`src/rtl/rgb_pwm_ctrl_if.sv`:
```
// Duty-write port of rgb_pwm_ctrl: host drives valid/chan/duty, controller returns ready.
interface rgb_pwm_ctrl_if #(
  parameter int WIDTH = 8
) ();
  logic             wr_valid;
  logic             wr_ready;
  logic [1:0]       wr_chan;
  logic [WIDTH-1:0] wr_duty;

  modport master (output wr_valid, wr_chan, wr_duty, input wr_ready);
  modport slave  (input wr_valid, wr_chan, wr_duty, output wr_ready);
endinterface

```
`src/rtl/rgb_pwm_ctrl.sv`:
```
// rgb_pwm_ctrl: source-side controller for the SB_RGBA_DRV LED driver.
// Sequences CURREN ahead of RGBLEDEN, generates three PWM streams and
// double-buffers host duty writes so they only take effect at period boundaries.
module rgb_pwm_ctrl #(
  parameter int WIDTH    = 8,
  parameter int PRESCALE = 4,
  parameter int SETTLE   = 16
) (
  input  logic          clk,
  input  logic          rst,
  input  logic          en,
  rgb_pwm_ctrl_if.slave wr,
  output logic          curren,
  output logic          rgbleden,
  output logic          pwm0,
  output logic          pwm1,
  output logic          pwm2,
  output logic          period_start
);

  typedef enum logic [1:0] {ST_OFF, ST_WARM, ST_RUN, ST_STOP} state_t;

  localparam int PW = (PRESCALE > 1) ? $clog2(PRESCALE) : 1;
  localparam int SW = (SETTLE > 1) ? $clog2(SETTLE) : 1;
  localparam logic [PW-1:0] PRE_LAST    = PW'(PRESCALE - 1);
  localparam logic [SW-1:0] SETTLE_LAST = SW'(SETTLE - 1);

  state_t           state;
  state_t           state_next;
  logic [SW-1:0]    settle_ctr;
  logic [PW-1:0]    pre_ctr;
  logic [WIDTH-1:0] step_ctr;
  logic [WIDTH-1:0] shadow [3];
  logic [WIDTH-1:0] active [3];
  logic [2:0]       pwm_q;

  logic step_tick;   // prescaler wraps this cycle
  logic wrap;        // last prescaler cycle of the last step of a period
  logic accept;      // duty write handshake
  logic load_active; // active follows shadow this cycle
  logic commit;      // next cycle is the first of a new RUN period
  logic run_hold;    // RUN now and RUN next cycle

  assign step_tick   = (pre_ctr == PRE_LAST);
  assign wrap        = step_tick && (step_ctr == '1);
  assign accept      = wr.wr_valid && wr.wr_ready;
  assign load_active = (state != ST_RUN) || wrap;
  assign commit      = (state_next == ST_RUN) && load_active;
  assign run_hold    = (state == ST_RUN) && (state_next == ST_RUN);

  // Next-state decode for the power sequencing FSM.
  always_comb begin
    // NOTE: assigning the default before the case means every path drives state_next, so no latch is inferred.
    state_next = state;
    case (state)
      ST_OFF:  if (en) state_next = ST_WARM;
      ST_WARM: begin
        if (!en)                             state_next = ST_OFF;
        else if (settle_ctr == SETTLE_LAST)  state_next = ST_RUN;
      end
      ST_RUN:  if (!en) state_next = ST_STOP;
      ST_STOP: state_next = ST_OFF;
      default: state_next = ST_OFF;
    endcase
  end

  // State register plus settle, prescaler and step counters.
  always_ff @(posedge clk) begin
    if (rst) begin
      state      <= ST_OFF;
      settle_ctr <= '0;
      pre_ctr    <= '0;
      step_ctr   <= '0;
    end else begin
      // NOTE: non-blocking assignments here so every flop samples pre-edge values regardless of statement order.
      state      <= state_next;
      settle_ctr <= (state == ST_WARM) ? settle_ctr + 1'b1 : '0;
      if (state == ST_RUN) begin
        pre_ctr <= step_tick ? '0 : pre_ctr + 1'b1;
        if (step_tick) step_ctr <= step_ctr + 1'b1;
      end else begin
        pre_ctr  <= '0;
        step_ctr <= '0;
      end
    end
  end

  // Duty double buffer: host writes land in shadow, active copies shadow at
  // period boundaries (and continuously while not running). A write on the
  // commit edge is seen by active only at the following boundary.
  always_ff @(posedge clk) begin
    if (rst) begin
      // NOTE: the duty arrays are plain registers that must read back as zero after reset, so they are cleared explicitly.
      for (int k = 0; k < 3; k++) begin
        shadow[k] <= '0;
        active[k] <= '0;
      end
    end else begin
      for (int k = 0; k < 3; k++) begin
        if (load_active)                      active[k] <= shadow[k];
        if (accept && (wr.wr_chan == 2'(k)))  shadow[k] <= wr.wr_duty;
      end
    end
  end

  // Registered outputs, decoded from the next state so enables and PWM move together.
  always_ff @(posedge clk) begin
    if (rst) begin
      wr.wr_ready  <= 1'b0;
      curren       <= 1'b0;
      rgbleden     <= 1'b0;
      period_start <= 1'b0;
      pwm_q        <= '0;
    end else begin
      wr.wr_ready  <= 1'b1;
      curren       <= (state_next != ST_OFF);
      rgbleden     <= (state_next == ST_RUN);
      period_start <= commit;
      for (int k = 0; k < 3; k++) begin
        pwm_q[k] <= run_hold && (step_ctr < active[k]);
      end
    end
  end

  assign pwm0 = pwm_q[0];
  assign pwm1 = pwm_q[1];
  assign pwm2 = pwm_q[2];

endmodule

```
`src/flat_wrapper.sv`:
```
// flat-port wrapper written by rule: the top's interface ports become plain ports
module rgb_pwm_ctrl_flat 
#(
  parameter int WIDTH    = 8,
  parameter int PRESCALE = 4,
  parameter int SETTLE   = 16
)
  (clk, rst, en, curren, rgbleden, pwm0, pwm1, pwm2, period_start, wr_wr_valid, wr_wr_chan, wr_wr_duty, wr_wr_ready);
  rgb_pwm_ctrl_if #(.WIDTH(WIDTH)) wr_i ();
  input  logic clk;
  input  logic rst;
  input  logic en;
  output logic curren;
  output logic rgbleden;
  output logic pwm0;
  output logic pwm1;
  output logic pwm2;
  output logic period_start;
  input wire logic [$bits(wr_i.wr_valid)-1:0] wr_wr_valid;
  input wire logic [$bits(wr_i.wr_chan)-1:0] wr_wr_chan;
  input wire logic [$bits(wr_i.wr_duty)-1:0] wr_wr_duty;
  output wire logic [$bits(wr_i.wr_ready)-1:0] wr_wr_ready;
  assign wr_i.wr_valid = wr_wr_valid;
  assign wr_i.wr_chan = wr_wr_chan;
  assign wr_i.wr_duty = wr_wr_duty;
  assign wr_wr_ready = wr_i.wr_ready;
  rgb_pwm_ctrl #(.WIDTH(WIDTH), .PRESCALE(PRESCALE), .SETTLE(SETTLE)) u_core (.clk(clk), .rst(rst), .en(en), .wr(wr_i), .curren(curren), .rgbleden(rgbleden), .pwm0(pwm0), .pwm1(pwm1), .pwm2(pwm2), .period_start(period_start));
endmodule
```
`config.mk`:
```
export PLATFORM = ihp-sg13g2
export DESIGN_NAME = rgb_pwm_ctrl_flat
export DESIGN_NICKNAME = d
export VERILOG_FILES = /design/src/rtl/rgb_pwm_ctrl_if.sv /design/src/rtl/rgb_pwm_ctrl.sv /design/src/flat_wrapper.sv
export SDC_FILE = /design/constraint.sdc
export NUM_CORES = 1
export LEC_CHECK = 0
export ABC_AREA = 1
export BUFFER_PORTS_ARGS = -buffer_cell sg13g2_buf_2
export CAP_MARGIN = 20
export CORE_MARGIN = 20
export CORE_UTILIZATION = 25
export DETAILED_ROUTE_END_ITERATION = 6
export SYNTH_ARGS = -nofsm -noshare
export SYNTH_HDL_FRONTEND = slang
export SYNTH_SLANG_ARGS = --single-unit
```
`constraint.sdc`:
```
create_clock -name clk -period 1 [get_ports clk]
set_input_delay 0.1 -clock clk [delete_from_list [all_inputs] [get_ports clk]]
set_output_delay 0.1 -clock clk [all_outputs]
set_load 0.1 [all_outputs]
```
`ihp-sg13g2_excerpts/config.mk`:
```
# Excerpt of ihp-sg13g2/config.mk
# The design's config.mk overrides what is set with ?=.
export DONT_USE_CELLS += \
sg13g2_lgcp_1 \
sg13g2_sighold \
sg13g2_slgcp_1 \
sg13g2_dfrbp_2
export IO_PLACER_V ?= Metal2
export IO_PLACER_H ?= Metal3
export MIN_ROUTING_LAYER    ?= Metal2
export MAX_ROUTING_LAYER    ?= Metal5
```
`ihp-sg13g2_excerpts/tech.lef`:
```
# Excerpt of ihp-sg13g2/lef/sg13g2_tech.lef
LAYER Metal1
  TYPE ROUTING ;
  DIRECTION HORIZONTAL ;
  PITCH 0.42 ;
  WIDTH 0.16 ;
END Metal1
LAYER Metal2
  TYPE ROUTING ;
  DIRECTION VERTICAL ;
  PITCH 0.48 ;
  WIDTH 0.20 ;
END Metal2
LAYER Metal3
  TYPE ROUTING ;
  DIRECTION HORIZONTAL ;
  PITCH 0.42 ;
  WIDTH 0.20 ;
END Metal3
LAYER Metal4
  TYPE ROUTING ;
  DIRECTION VERTICAL ;
  PITCH 0.48 ;
  WIDTH 0.20 ;
END Metal4
LAYER Metal5
  TYPE ROUTING ;
  DIRECTION HORIZONTAL ;
  PITCH 0.42 ;
  WIDTH 0.20 ;
END Metal5
# Excerpt of ihp-sg13g2/lef/sg13g2_stdcell.lef
SITE CoreSite
  CLASS CORE ;
  SIZE 0.48 BY 3.78 ;
END CoreSite
```
`ihp-sg13g2_excerpts/setRC.tcl`:
```
# Excerpt of ihp-sg13g2/setRC.tcl
# Resistance in kohm and capacitance in pF, per um of wire. Final timing uses extracted values instead.
set_layer_rc -layer Metal2 -resistance 2.53519E-03 -capacitance 1.69121E-04
set_layer_rc -layer Metal3 -resistance 1.54329E-03 -capacitance 1.82832E-04
set_layer_rc -layer Metal4 -resistance 6.31424E-04 -capacitance 1.66454E-04
set_layer_rc -layer Metal5 -resistance 6.84051E-04 -capacitance 8.57431E-05
set_wire_rc -signal -resistance 2.07259E-03 -capacitance 1.73072E-04
set_wire_rc -clock -resistance 2.48603E-03 -capacitance 1.44812E-04
```
`ihp-sg13g2_excerpts/cells.lib`:
```
/* Excerpt of the cell library that the flow read, with its values unchanged. It holds, for a
   selection of cell families, the type with the most instances after synthesis. It also covers part
   of the worst setup path after synthesis. Delay tables are given for some arcs of that path, cut
   to the rows and columns near its slews and loads. Where several tables fit an arc's edges, the
   slowest sets its delay; tables that set no delay on this path are left out. The other tables are
   samples, cut to their first index points. Other cells, attributes and tables are omitted. */
/* ihp-sg13g2/lib/sg13g2_stdcell_typ_1p20V_25C.lib */
library (sg13g2_stdcell_typ_1p20V_25C) {
  delay_model : table_lookup;
  capacitive_load_unit (1,pf);
  leakage_power_unit : "1pW";
  time_unit : "1ns";
  voltage_unit : "1V";
  nom_temperature : 25;
  nom_voltage : 1.2;
  operating_conditions (sg13g2_stdcell_typ_1p20V_25C) {
    process : 1;
    temperature : 25;
    voltage : 1.2;
  }
  lu_table_template (TIMING_DELAY_7x7ds1) {
    variable_1 : input_net_transition;
    variable_2 : total_output_net_capacitance;
  }
  power_lut_template (passive_POWER_7x1ds1) {
    variable_1 : input_transition_time;
  }
  cell (sg13g2_a21o_1) {
    area : 12.7008;
    pin (X) {
      direction : "output";
      function : "((A1*A2)+B1)";
      max_capacitance : 0.3;
      timing () {
        related_pin : "A1";
        timing_sense : positive_unate;
        timing_type : combinational;
        when : "!B1";
        cell_rise (TIMING_DELAY_7x7ds1) {
          index_1 ("0.0186, 0.0966, 0.174");
          index_2 ("0.001, 0.0234");
          values ( \
            "0.0807687, 0.15146", \
            "0.116643, 0.187459", \
            "0.142067, 0.214006" \
          );
        }
      }
    }
    pin (A1) {
      direction : "input";
      capacitance : 0.00271758;
    }
    pin (A2) {
      direction : "input";
      capacitance : 0.00280734;
    }
    pin (B1) {
      direction : "input";
      capacitance : 0.00263163;
    }
  }
  cell (sg13g2_buf_1) {
    area : 7.2576;
    pin (X) {
      direction : "output";
      function : "A";
      max_capacitance : 0.3;
      timing () {
        related_pin : "A";
        timing_sense : positive_unate;
        timing_type : combinational;
        cell_rise (TIMING_DELAY_7x7ds1) {
          index_1 ("0.0186, 0.0966");
          index_2 ("0.001, 0.0234, 0.039, 0.0648");
          values ( \
            "0.0497009, 0.115315, 0.158891, 0.230819", \
            "0.0829743, 0.149228, 0.192875, 0.26469" \
          );
        }
      }
    }
    pin (A) {
      direction : "input";
      capacitance : 0.00226339;
    }
  }
  cell (sg13g2_dfrbpq_1) {
    area : 48.9888;
    cell_leakage_power : 510.516;
    pin (Q) {
      direction : "output";
      function : "IQ";
      max_capacitance : 0.3;
      timing () {
        related_pin : "CLK";
        timing_sense : non_unate;
        timing_type : rising_edge;
        cell_rise (TIMING_DELAY_7x7ds1) {
          index_1 ("0.0186, 0.0966, 0.174");
          index_2 ("0.0648, 0.108");
          values ( \
            "0.336742, 0.456284", \
            "0.374646, 0.494267", \
            "0.400172, 0.519756" \
          );
        }
      }
    }
    pin (CLK) {
      direction : "input";
      capacitance : 0.00276968;
      internal_power () {
        rise_power (passive_POWER_7x1ds1) {
          index_1 ("0.0186, 0.0966, 0.174");
          values ( \
            "0.0110468, 0.0106605, 0.0106869" \
          );
        }
      }
    }
    pin (D) {
      direction : "input";
      capacitance : 0.00141962;
    }
    pin (RESET_B) {
      direction : "input";
      capacitance : 0.00508666;
    }
    ff (IQ,IQN) {
      clear : "RESET_B'";
      clocked_on : "CLK";
      next_state : "D";
    }
  }
  cell (sg13g2_nand2_1) {
    area : 7.2576;
    cell_leakage_power : 81.2456;
    pin (Y) {
      direction : "output";
      function : "!(A*B)";
      max_capacitance : 0.3;
      timing () {
        related_pin : "B";
        timing_sense : negative_unate;
        timing_type : combinational;
        cell_fall (TIMING_DELAY_7x7ds1) {
          index_1 ("0.3294, 0.6408");
          index_2 ("0.001, 0.0234, 0.039");
          values ( \
            "0.0923331, 0.247586, 0.323694", \
            "0.116725, 0.327295, 0.421046" \
          );
        }
      }
    }
    pin (A) {
      direction : "input";
      capacitance : 0.00288593;
    }
    pin (B) {
      direction : "input";
      capacitance : 0.00297812;
    }
  }
  cell (sg13g2_nor2_1) {
    area : 7.2576;
    cell_leakage_power : 82.9235;
    pin (Y) {
      direction : "output";
      function : "!(A+B)";
      max_capacitance : 0.3;
      timing () {
        related_pin : "B";
        timing_sense : negative_unate;
        timing_type : combinational;
        cell_fall (TIMING_DELAY_7x7ds1) {
          index_1 ("0.0966, 0.174");
          index_2 ("0.001, 0.0234, 0.039");
          values ( \
            "0.0431965, 0.119781, 0.157191", \
            "0.0545436, 0.154157, 0.198188" \
          );
        }
      }
    }
    pin (A) {
      direction : "input";
      capacitance : 0.00304068;
    }
    pin (B) {
      direction : "input";
      capacitance : 0.00291906;
    }
  }
}
```
# Use of the excerpt's cells after synthesis
[synth_cell_usage]
columns = ["lib_cell", "n", "total_area_um2"]
rows = [
  ["dfrbpq_1", 71, 3478.2],
  ["nand2_1", 59, 428.2],
  ["nor2_1", 50, 362.9],
  ["buf_1", 11, 79.8],
  ["a21o_1", 1, 12.7],
  ["other types (20)", 169, 1529.0],
  ["total", 361, 5890.8],
]

# Cell delays on the worst setup path before layout
# OpenSTA, ideal clock, no wires.
[synth_path_start]
path_type = "register to register"
launch_clk_at_ns = 0.0000
[synth_path_arcs]
columns = ["lib_cell", "arc", "edges", "in_slew_ns", "load_pF", "arc_delay_ns", "out_arrival_ns"]
rows = [
  ["dfrbpq_1", "CLK to Q", "rise to rise", 0.0000, 0.1062, 0.4423, 0.4423],
  ["nand2_1", "B to Y", "rise to fall", 0.4351, 0.0061, 0.1404, 0.5827],
  ["nor2_1", "B to Y", "fall to rise", 0.0972, 0.0058, 0.0898, 0.6726],
  ["a21o_1", "A1 to X", "rise to rise", 0.0800, 0.0023, 0.1131, 0.7856],
  ["buf_1", "A to X", "rise to rise", 0.0270, 0.0202, 0.1097, 0.8954],
  ["buf_1", "A to X", "rise to rise", 0.0912, 0.0299, 0.1650, 1.0604],
  ["nor2_1", "B to Y", "rise to fall", 0.1300, 0.0028, 0.0551, 1.1154],
  ["a21oi_1", "B1 to Y", "fall to rise", 0.0370, 0.0014, 0.0531, 1.1686],
]
[synth_path_end]
arrival_ns = 1.1686
required_time_ns = 0.8764
path_slack_ns = -0.2921

==> metrics.csv <==
metric,value,unit
routed_wl,10.2,mm
grt_pass1_vias,2819,
ir_drop,0.0114,V
path_clk_slew,0.03,ns
place_ws,-0.172,ns
min-delay-start,wr_wr_duty[3],
cp_slowest_stage_delay,0.20,ns
core,22600,sq um
power,0.00784,W
drt_iter0_drc,111,
die_y,194,microns
drive_above_1_share,0.171,
crit_path_end_kind,flip-flop,
vias_per_cell,5.13,
setup_viol,27,
seq_area_frac_synth,0.590,
n_fill_cell,1445,
avgSynthCellArea,16.3,sq um
p_comb_frac,0.037,
synth_cell_type_count,25,
power_density,984,nW/um^2
critical-path-slowest-cell,dfrbpq_2,
drv_slew,0,
dieWidth,194,microns
r2r_cells,9,
multi_input_area,2170,sq um
grt_pass1_wl,16.7,mm
route.detailed.drc,0,
r2r-start,u_core.step_ctr[1],
synth-seq-cells,71,
whs,0.0143,ns
syn-cell-area,5890,sq um
io_pins,21,
clkPwrFrac,0.443,
synthCells,361,
outcome,"finished, violations left",
clk-insertion-delay-late,0.29,ns
dr.pass1.iters,4,
tritoncts,built,
violations,"max-fanout violations, negative setup slack",
worst_pin_slew,0.224,ns
fin_skew,0.00488,ns
cts_made_buffers,17,
r2r_setup_slack,-0.16,ns
drt.antenna.violating_nets,0,
dieArea,37400,sq um
wire_per_inst,19.4,microns
track_usage,0.0401,
layout_common_cells,"71 x tiehi, 68 x dfrbpq_1, 51 x nand3_1",
p_leak,958,nW
dr_total_vias,2701,
finalWorstSetupSlack,-0.159,ns
register_area,3480,sq um
required,1.17,ns
pwr-share-seq,0.520,
antenna_found_initial,0,
synth_warnings,1,
std_cell_rows,39,
root_buffer,buf_8,
maxCapViolations,0,
crit_type,flip-flop to flip-flop,
rsz0062_at_grt,yes,
min_period,1.16,ns
drv_fanout,1,
gp_congestion,0.474,
fin_crit_sh,1.16,
min_to,u_core.shadow[0][3],
cp_max_fo,8,
syn2layout_area_growth,35.1,%
grt_max_degree,17,
final_core_util,0.353,
final_common_cell,tiehi,
cp-startpoint,u_core.step_ctr[1],
clock_path_buffers,2,
start_kind,flip-flop,
cp.arrival,1.33,ns
initial_core_util,0.261,
min_path_cells,3,
tap_cells,0,
clock-sinks,71,
dr_wl_metal4,243,microns
htreeDepth,4,
hp-class,input port to flip-flop,
p_sw,0.00123,W
swShare,0.156,
wirelength_metal2,6.14,mm
setup_tns,-3.67,ns
crit_chain,"inv_4, nor3_2, nand2_2, nor3_2, nand3_1, buf_1, buf_2, nand3_1, nand2_1",
fmax,863,MHz
hold_viol_final,0,
overflow,0,
slew_headroom,0.911,
routed-wl-metal3,3.84,mm
antennaDiodeCount,0,
io_buffers,20,
dpl.hpwl,7.83,mm
fin_nets,527,
intPower,0.00661,W
r2r-end,u_core.active[0][17],
[layer usage]
| metal | vias up | GRT usage | part of all wire |
|---|---|---|---|
| Metal5 | - | 0 | 0 |
| Metal4 | 0 | 0.00120 | 0.024 |
| Metal3 | 49 | 0.0566 | 0.38 |
| Metal2 | 1150 | 0.108 | 0.60 |
| Metal1 | 1502 | - | - |
[power by group through the flow]
stage / combinational [W] / clock [W] / sequential, W
detailed placement: 0.000265 / 0 / 0.00410
global placement: 0.000253 / 0 / 0.00410
CTS: 0.000275 / 0.00355 / 0.00407
global route: 0.000330 / 0.00368 / 0.00409
finish: 0.000287 / 0.00348 / 0.00407
floorplan: 0.000177 / 0 / 0.00410
[cells by family after synthesis]
group,synth area share
XOR/XNOR,0.00493
other,0.00123
AND/OR/NAND/NOR,0.260
buffers and inverters,0.0551
AO/OA/AOI/OAI,0.0880
flip-flops,0.590
[worst max-delay path by stage]
stage                      endpoint  slack, ns  depth (start not counted)
6_report       u_core.active[0][17]      -0.16                          9
5_1_grt        u_core.active[0][20]      -0.25                          9
4_1_cts        u_core.active[0][20]      -0.16                          9
3_5_place_dp   u_core.active[0][20]      -0.17                          9
3_3_place_gp   u_core.active[0][19]      -0.12                          9
2_1_floorplan  u_core.active[0][12]      -0.10                         10
[timing repair]
action | 4_1_cts | 5_1_grt
gates cloned | 0 | 0
gates resized for setup | 3 | 32
setup buffers | 3 | 3
endpoints found under the hold margin | 3 | 0
hold buffers | 3 | 0
pin swaps | 1 | 4
setup endpoints to repair | 28 | 47
[cells in the mapped netlist]
cell type | number | area (sq um)
inv_4 | 1 | 10.9
and2_1 | 2 | 18.1
xor2_1 | 2 | 29.0
dfrbpq_1 | 71 | 3480
nor3_2 | 2 | 32.7
o21ai_1 | 9 | 81.6
buf_1 | 11 | 79.8
inv_2 | 1 | 7.26
buf_2 | 2 | 18.1
nor2b_1 | 3 | 27.2
tiehi | 1 | 7.26
or3_1 | 1 | 12.7
nor3_1 | 11 | 99.8
nor2_1 | 50 | 363
nand4_1 | 1 | 10.9
nand2_1 | 59 | 428
buf_8 | 2 | 47.2
nand3_1 | 51 | 463
inv_1 | 27 | 147
buf_4 | 1 | 14.5
a21oi_1 | 30 | 272
a22oi_1 | 14 | 152
nand2_2 | 3 | 32.7
a21o_1 | 1 | 12.7
nand2b_1 | 5 | 45.4
[stage by stage]
stage | area, sq um | instances
4_1_cts | 7820 | 523
2_1_floorplan | 6430 | 431
3_5_place_dp | 6900 | 485
5_1_grt | 7960 | 526
3_3_place_gp | 6900 | 485
6_report | 7960 | 526
[worst max-delay path, delay by kind of cell, from the launching register on]
family | cells | cell delay (ns)
AND/OR/NAND/NOR | 6 | 0.55
buffers and inverters | 3 | 0.30
flip-flops | 1 | 0.20
[registers in the layout, indices dropped and copies added, names as in the netlist]
name	count
u_core.curren	1
u_core.wr.wr_ready	1
u_core.settle_ctr	4
u_core.shadow	24
u_core.active	24
u_core.state	2
u_core.pre_ctr	2
u_core.step_ctr	8
u_core.rgbleden	1
u_core.pwm_q	3
u_core.period_start	1
[cell type report]
cell class | count | share of cell area
multi-input combinational | 244 | 0.273
sequential | 71 | 0.438
timing repair buffer | 79 | 0.0980
tie | 71 | 0.0647
clock buffer | 23 | 0.0996
inverter | 29 | 0.0210
clock inverter | 9 | 0.00615
Power figures use the tool's default switching activity.
